`src/rtl/overture_program_loader.sv`:
```
// Overture program store writer: fills the 256x8 program memory from a framed byte stream
// and holds the CPU halted until a complete, checksum-verified program has been received.
module overture_program_loader #(
  parameter logic [7:0]  SYNC_BYTE = 8'hA5,
  parameter int unsigned TIMEOUT   = 1023
) (
  input  logic       clk,
  input  logic       reset,
  input  logic       rx_valid,
  input  logic [7:0] rx_data,
  output logic       rx_ready,
  input  logic [7:0] fetch_addr,
  output logic [7:0] fetch_data,
  input  logic       run_en,
  output logic       cpu_run,
  output logic       cpu_reset,
  output logic       prog_valid,
  output logic       busy,
  output logic       load_err
);

  localparam int unsigned TimerW = $clog2(TIMEOUT + 1);

  typedef enum logic [2:0] {StIdle, StLen, StData, StCsum, StStart} state_e;

  state_e            state_q, state_d;
  logic [7:0]        addr_q, addr_d;
  logic [8:0]        remaining_q, remaining_d;
  logic [7:0]        sum_q, sum_d;
  logic [TimerW-1:0] timer_q, timer_d;
  logic              prog_valid_q, prog_valid_d;
  logic              load_err_q, load_err_d;
  logic              mem_we;
  logic              accept;
  logic [7:0]        csum_total;

  logic [7:0] mem [256];

  assign rx_ready   = (state_q != StStart);
  assign accept     = rx_valid & rx_ready;
  assign csum_total = sum_q + rx_data;

  assign fetch_data = mem[fetch_addr];
  assign prog_valid = prog_valid_q;
  assign load_err   = load_err_q;
  assign busy       = (state_q != StIdle);
  assign cpu_reset  = (state_q == StStart);
  assign cpu_run    = prog_valid_q & run_en & (state_q == StIdle);

  always_comb begin
    state_d      = state_q;
    addr_d       = addr_q;
    remaining_d  = remaining_q;
    sum_d        = sum_q;
    timer_d      = '0;
    prog_valid_d = prog_valid_q;
    load_err_d   = load_err_q;
    mem_we       = 1'b0;

    unique case (state_q)
      StIdle: begin
        if (accept && rx_data == SYNC_BYTE) begin
          load_err_d   = 1'b0;
          prog_valid_d = 1'b0;
          addr_d       = '0;
          sum_d        = '0;
          state_d      = StLen;
        end
      end
      StLen, StData, StCsum: begin
        if (accept) begin
          if (state_q == StLen) begin
            // A length byte of zero encodes a full 256-byte frame.
            remaining_d = {rx_data == 8'd0, rx_data};
            state_d     = StData;
          end else if (state_q == StData) begin
            mem_we      = 1'b1;
            sum_d       = sum_q + rx_data;
            addr_d      = addr_q + 8'd1;
            remaining_d = remaining_q - 9'd1;
            if (remaining_q == 9'd1) state_d = StCsum;
          end else if (csum_total == 8'd0) begin
            prog_valid_d = 1'b1;
            state_d      = StStart;
          end else begin
            load_err_d = 1'b1;
            state_d    = StIdle;
          end
        end else if (timer_q == TimerW'(TIMEOUT)) begin
          load_err_d   = 1'b1;
          prog_valid_d = 1'b0;
          state_d      = StIdle;
        end else begin
          timer_d = timer_q + TimerW'(1);
        end
      end
      StStart: state_d = StIdle;
      default: state_d = StIdle;
    endcase
  end

  always_ff @(posedge clk or negedge reset) begin
    if (!reset) begin
      state_q      <= StIdle;
      addr_q       <= '0;
      remaining_q  <= '0;
      sum_q        <= '0;
      timer_q      <= '0;
      prog_valid_q <= 1'b0;
      load_err_q   <= 1'b0;
    end else begin
      state_q      <= state_d;
      addr_q       <= addr_d;
      remaining_q  <= remaining_d;
      sum_q        <= sum_d;
      timer_q      <= timer_d;
      prog_valid_q <= prog_valid_d;
      load_err_q   <= load_err_d;
    end
  end

  // Program memory is deliberately not reset; prog_valid guards its contents.
  always_ff @(posedge clk) begin
    if (mem_we) mem[addr_q] <= rx_data;
  end

endmodule

```
`config.mk`:
```
export PLATFORM = asap7
export DESIGN_NAME = overture_program_loader
export DESIGN_NICKNAME = d
export VERILOG_FILES = /design/src/rtl/overture_program_loader.sv
export SDC_FILE = /design/constraint.sdc
export NUM_CORES = 2
export LEC_CHECK = 0
export ABC_AREA = 1
export BUFFER_PORTS_ARGS = -buffer_cell BUFx2_ASAP7_75t_R
export CAP_MARGIN = 10
export CORE_MARGIN = 2
export CORE_UTILIZATION = 57
export CORNER = BC
export CTS_BUF_LIST = BUFx16f_ASAP7_75t_R
export CTS_CLUSTER_SIZE = 24
export DETAILED_ROUTE_END_ITERATION = 10
export GPL_TIMING_DRIVEN = 0
export PLACE_DENSITY = 0.78
export SYNTH_ARGS = -nofsm -noshare
export SYNTH_HDL_FRONTEND = slang
export SYNTH_SLANG_ARGS = --single-unit
export TNS_END_PERCENT = 10
```
`constraint.sdc`:
```
# times in ps, capacitances in fF
create_clock -name clk -period 310 [get_ports clk]
set_input_delay 62 -clock clk [delete_from_list [all_inputs] [get_ports clk]]
set_output_delay 62 -clock clk [all_outputs]
set_load 1 [all_outputs]
```
## Word-level counts from Yosys, hierarchy flattened

Memories as Yosys holds them, arrays and structs flattened.
Cells that the tools add are included.

- Bits in registers: 40
- Memory bits (writable): 2048
- Input port bits: 20
- Output and inout bits: 14
- Logic and storage cells: 87
- Memories kept: 1

- $add $sub $neg: 4
- Equal/unequal tests: 18
- Muxes and demuxes: 41
- Bitwise operators: 3
- Reduce and logical (&&, ||, !) cells: 13

Memory list:

| memory | depth | width | rd ports | clocked after Yosys merged registers in | write ports | line | RTL |
|---|---|---|---|---|---|---|---|
| mem | 256 | 8 | 1 | 0 | 1 | 37 | `logic [7:0] mem [256];` |

Operators by type and width:

| kind | count |
|---|---|
| $mux 8 | 7 |
| $pmux 8 s2 | 2 |
| $mux 10 | 3 |
| $mux 3 | 7 |
| $mux 9 | 2 |
| $ne 3x3->1 const B | 6 |
| $mux 1 | 17 |
| $logic_not 8->1 | 2 |
| $reduce_and 6->1 | 2 |
| $add 10x1->10 const B | 1 |
| $eq 10x10->1 const B | 1 |
| $eq 9x1->1 const B | 1 |
| $sub 9x1->9 const B | 1 |
| $add 8x1->8 const B | 1 |
| $add 8x8->8 | 1 |
| $eq 8x8->1 const B | 1 |
| $eq 3x2->1 const B | 2 |
| $ne 2x2->1 const B | 3 |
| $pmux 3 s2 | 1 |
| $reduce_and 3->1 | 2 |
| $ne 5x5->1 const B | 1 |
| $reduce_and 5->1 | 1 |
| $pmux 1 s2 | 2 |
| $reduce_bool 2->1 | 2 |
| other kinds (8) | 10 |

## Longest topological paths before layout

- Depth after elaboration: 7
- Mapped depth: 14
- Gate-level depth less buffers: 14

## Least setup slack after synthesis

No wires, ideal clock.

- Path kind: input to output
- Start point: in fetch_addr[0]
- End point: out fetch_data[6]
- Data arrival time: 261.9 ps
- Data required time: 248.0 ps
- Setup slack: -13.9 ps
- Stages on the path: 13
- Buffers on the path: 4
- Path through: BUFx2 INVx2 BUFx2 BUFx2 BUFx2 OAI21x1 AOI21x1 OAI21x1 AOI21x1 OAI21x1 NOR2x1 OAI21x1 NAND2x1

- Longest elaborated chain between the ends: 1

RTL lines:

| element | line | RTL |
|---|---|---|
| start, declared | 12 | `input logic [7:0] fetch_addr,` |
| $mem_v2 256x8 | - |  |
| end, declared | 13 | `output logic [7:0] fetch_data,` |

Every way passes these cells.

## Final worst setup path

- Start point: in fetch_addr[0]
- End point: out fetch_data[4]

Same word-level chain as after synthesis.

==> summary.txt <==
Run status
  • Status: complete, but fails checks
  • Failing checks: setup timing

Placed design
  • Place WS: -160 ps
  • Area after DPL: 1540 um^2
  • Routability congestion estimate from global placement: 0.755
  • Buffers on Ports: 23
  • HPWL Detailed: 44900 um

Global route
  • Global-route wire length before repair: 80900 um
  • Grt ovf: 0
  • Largest net degree at the start of global routing: 41
  • GRT Total Usage: 0.236
  • Via count of the first global-routing pass: 99700

Timing
  • Unrepaired setup endpoints after global routing: true
  • Worst-margin pin slew: 137 ps
  • Peak Freq: 2400 MHz
  • Final Setup Violations: 90
  • Slew Limit Fails: 0
  • Slew headroom: 0.571
  • Crit path time final: 417 ps
  • Fin worst setup slack: -107 ps
  • Fin. Hold Viols: 0
  • Clock skew: 11.4 ps
  • Tcrit/Tclk final: 1.34
  • Worst hold slack: 15.3 ps

Clock network
  • CTS Root Cell: BUFx16f
  • CTS tree: built
  • Number of buffers created by CTS: 108
  • CTS Buffer Depth: 3
  • Later-pin clock latency in the skew report: 90 ps
  • CTS Sinks: 2088
  • Clock Pin Slew Worst Setup and Hold Paths: 14 ps
  • Depth of the CTS H-tree: 3

Synthesis
  • Syn_area_per_cell: 0.128 um^2
  • Yosys cell types: 44
  • Synthesis Warnings: 1
  • Sequential fraction of the synthesis area: 0.404
  • Post-synth top flop: DFFHQNx1
  • Post-synth design cell area: 1510 um^2
  • Syn Inst Count: 11800
  • Yosys reg bits: 2088
  • Async SR Flop Fraction: 0.0192

Pwr
  • Power Internal: 16000 uW
  • Worst vdd rail ir drop: 8.70 mV
  • Pwr dens: 14500 nW/um^2
  • Switch share: 0.315
  • Seq pwr share: 0.477
  • Switch Pwr: 7340 uW
  • Clock power share: 0.323
  • Comb pwr share: 0.200
  • Leak: 1.00 uW

Flow run
  • Max-cap violation count: 0

Drt
  • DRC: 0
  • Via Count: 124000
  • WL M2: 15400 um
  • DR pass1 iterations: 5
  • Initial DRC Count: 3050
  • Routed WL per cell: 4.99 um
  • Routed WL: 63800 um
  • M4 WL post-DR: 14500 um
  • Post-route antenna net violation count: 0
  • M3 WL: 25700 um
  • Drt via density: 9.71

Cells and area
  • Area grow syn2layout: 6.54%
  • FF+latch area: 612 um^2
  • Layout net count: 12100
  • Layout fillers: 13100
  • Final core utilization: 0.611
  • Footprint of the multi-input gates: 795 um^2
  • Share of layout cells above drive strength 1: 0.193
  • # diodes: 0
  • Design Area, Final: 1610 um^2

Floorplan
  • Initial Utilization: 0.574
  • Die Y: 55.5 um
  • # rows: 190
  • Core Box Area: 2640 um^2
  • Die W: 55.5 um
  • Die area: 3080 um^2
  • # IOs: 34

Worst setup path
  • Setup Crit Path Kind: primary input to output pin
  • Flop2flop setup slack: -14 ps
  • Origin of the worst setup path: fetch_addr[0]
  • CP Launch Type: primary input
  • CP arrival: 355 ps
  • Critical path endpoint category: output pin
  • R2r startpoint: addr_q[0]$_DFFE_PN0P_
  • CP Max Fanout: 10
  • WP data required: 248 ps

Worst hold path
  • Worst hold path class: primary input to asynchronous set/reset pin
cells in the final DEF (no fill, tap or decap), drive strengths merged, types with 7 or more instances in the layout:
master,n
OA22,14
OA21,465
OAI22,7
INV,638
AOI211,118
NAND2,143
XOR2,10
NOR2,3252
OR5,13
AND3,29
OR3,19
AOI21,342
NAND3,8
OR4,13
DFFASRHQN,40
AND2,45
OR2,95
BUF,1274
OAI21,1191
DFFHQN,2048
TIEHI,40
AO21,2368
through the flow:
step | cells | TNS (ps) | total power, uW
global route | 12800 | -897 | 23400
detailed placement | 12400 | -12139 | 15800
floorplan | 11800 | -2.13 | 14700
CTS | 12700 | -2194 | 22900
finish | 12800 | -1171 | 23300
global placement | 12400 | -10297 | 15800
worst max-delay path, cell delays in order:
cell and delay (ps):
BUFx12f 10, BUFx12f 20, INVx11 9, BUFx4 28
BUFx6f 21, NAND2x1 17, AO21x1 18, OAI21x1 8
NOR2x1 12, NOR2x1 11, NOR2x1 16, OAI21x1 16
NOR2x1 24, NOR2x1 21, BUFx3 19
synth_stat cells, types with 44 or more instances:
| cell | number | area share |
|---|---|---|
| NOR2x1 | 3090 | 0.18 |
| AO21x1 | 2228 | 0.13 |
| DFFHQNx1 | 2048 | 0.39 |
| OAI21x1 | 1191 | 0.092 |
| BUFx2 | 711 | 0.034 |
| INVx1 | 548 | 0.016 |
| OA21x2 | 465 | 0.031 |
| AOI21x1 | 342 | 0.026 |
| NOR2x2 | 162 | 0.016 |
| NAND2x1 | 143 | 0.0083 |
| AO21x2 | 140 | 0.0094 |
| BUFx3 | 136 | 0.0079 |
| AOI211x1 | 118 | 0.014 |
| BUFx6f | 96 | 0.0092 |
| OR2x2 | 95 | 0.0055 |
| AND2x2 | 44 | 0.0025 |
final cells by class:
| class | count | area share |
|---|---|---|
| sequential | 2088 | 0.380 |
| multi-input combinational | 8160 | 0.493 |
| tap | 572 | 0.0103 |
| inverter | 556 | 0.0154 |
| clock buffer | 116 | 0.0231 |
| tie | 40 | 0.00108 |
| buffer | 999 | 0.0628 |
| timing repair inverter | 1 | 0.0000633 |
| clock inverter | 85 | 0.00428 |
| timing repair buffer | 159 | 0.0104 |
per-layer routing:
metal / GRT usage / share of wire
M2: 0.419 / 0.24
M3: 0.404 / 0.40
M4: 0.190 / 0.23
M5: 0.142 / 0.099
M6: 0.0278 / 0.021
M7: 0.0144 / 0.0081
cell families after synthesis:
kind of cell | after synthesis | synth area share
AND/OR/NAND/NOR | 3628 | 0.217
AO/OA/AOI/OAI | 4518 | 0.304
flip-flops | 2088 | 0.404
other | 1 | 0.0000289
adder cells (fa/ha/maj) | 1 | 0.000135
buffers and inverters | 1557 | 0.0725
XOR/XNOR | 13 | 0.00138
sequential cells by signal (all words and copies together), names as in the netlist:
register / flops
addr_q: 8
state_q: 3
mem: 2048
remaining_q: 9
timer_q: 10
load_err: 1
sum_q: 8
prog_valid: 1
power groups by stage:
stage               logic (uW)  registers [uW]  clock network [uW]
floorplan                 3230           11500                   0
detailed placement        4290           11500                   0
finish                    4670           11100                7530
CTS                       4420           11100                7340
global placement          4250           11500                   0
global route              4630           11100                7610
what timing repair did:
| action | 4_1_cts | 5_1_grt |
|---|---|---|
| hold endpoints to repair | 50 | 0 |
| endpoints found under the setup margin | 1155 | 698 |
| gates cloned | 12 | 2 |
| pin swaps | 91 | 79 |
| hold buffers | 4 | 0 |
| setup buffers | 53 | 66 |
| gates resized for setup | 508 | 149 |
path summary, 6_finish.rpt:
kind                                         endpoint  depth (start not counted)
setup / recovery                        fetch_data[4]                         15
hold / removal             remaining_q[7]$_DFFE_PN0P_                          3
setup reg to reg                mem[238][5]$_DFFE_PP_                          9
hold reg to reg                  sum_q[4]$_DFFE_PN0P_                          1
max in group asynchronous        sum_q[5]$_DFFE_PN0P_                          3
min in group clk                 sum_q[4]$_DFFE_PN0P_                          4
Note: power is estimated with default switching activity, not from simulation.
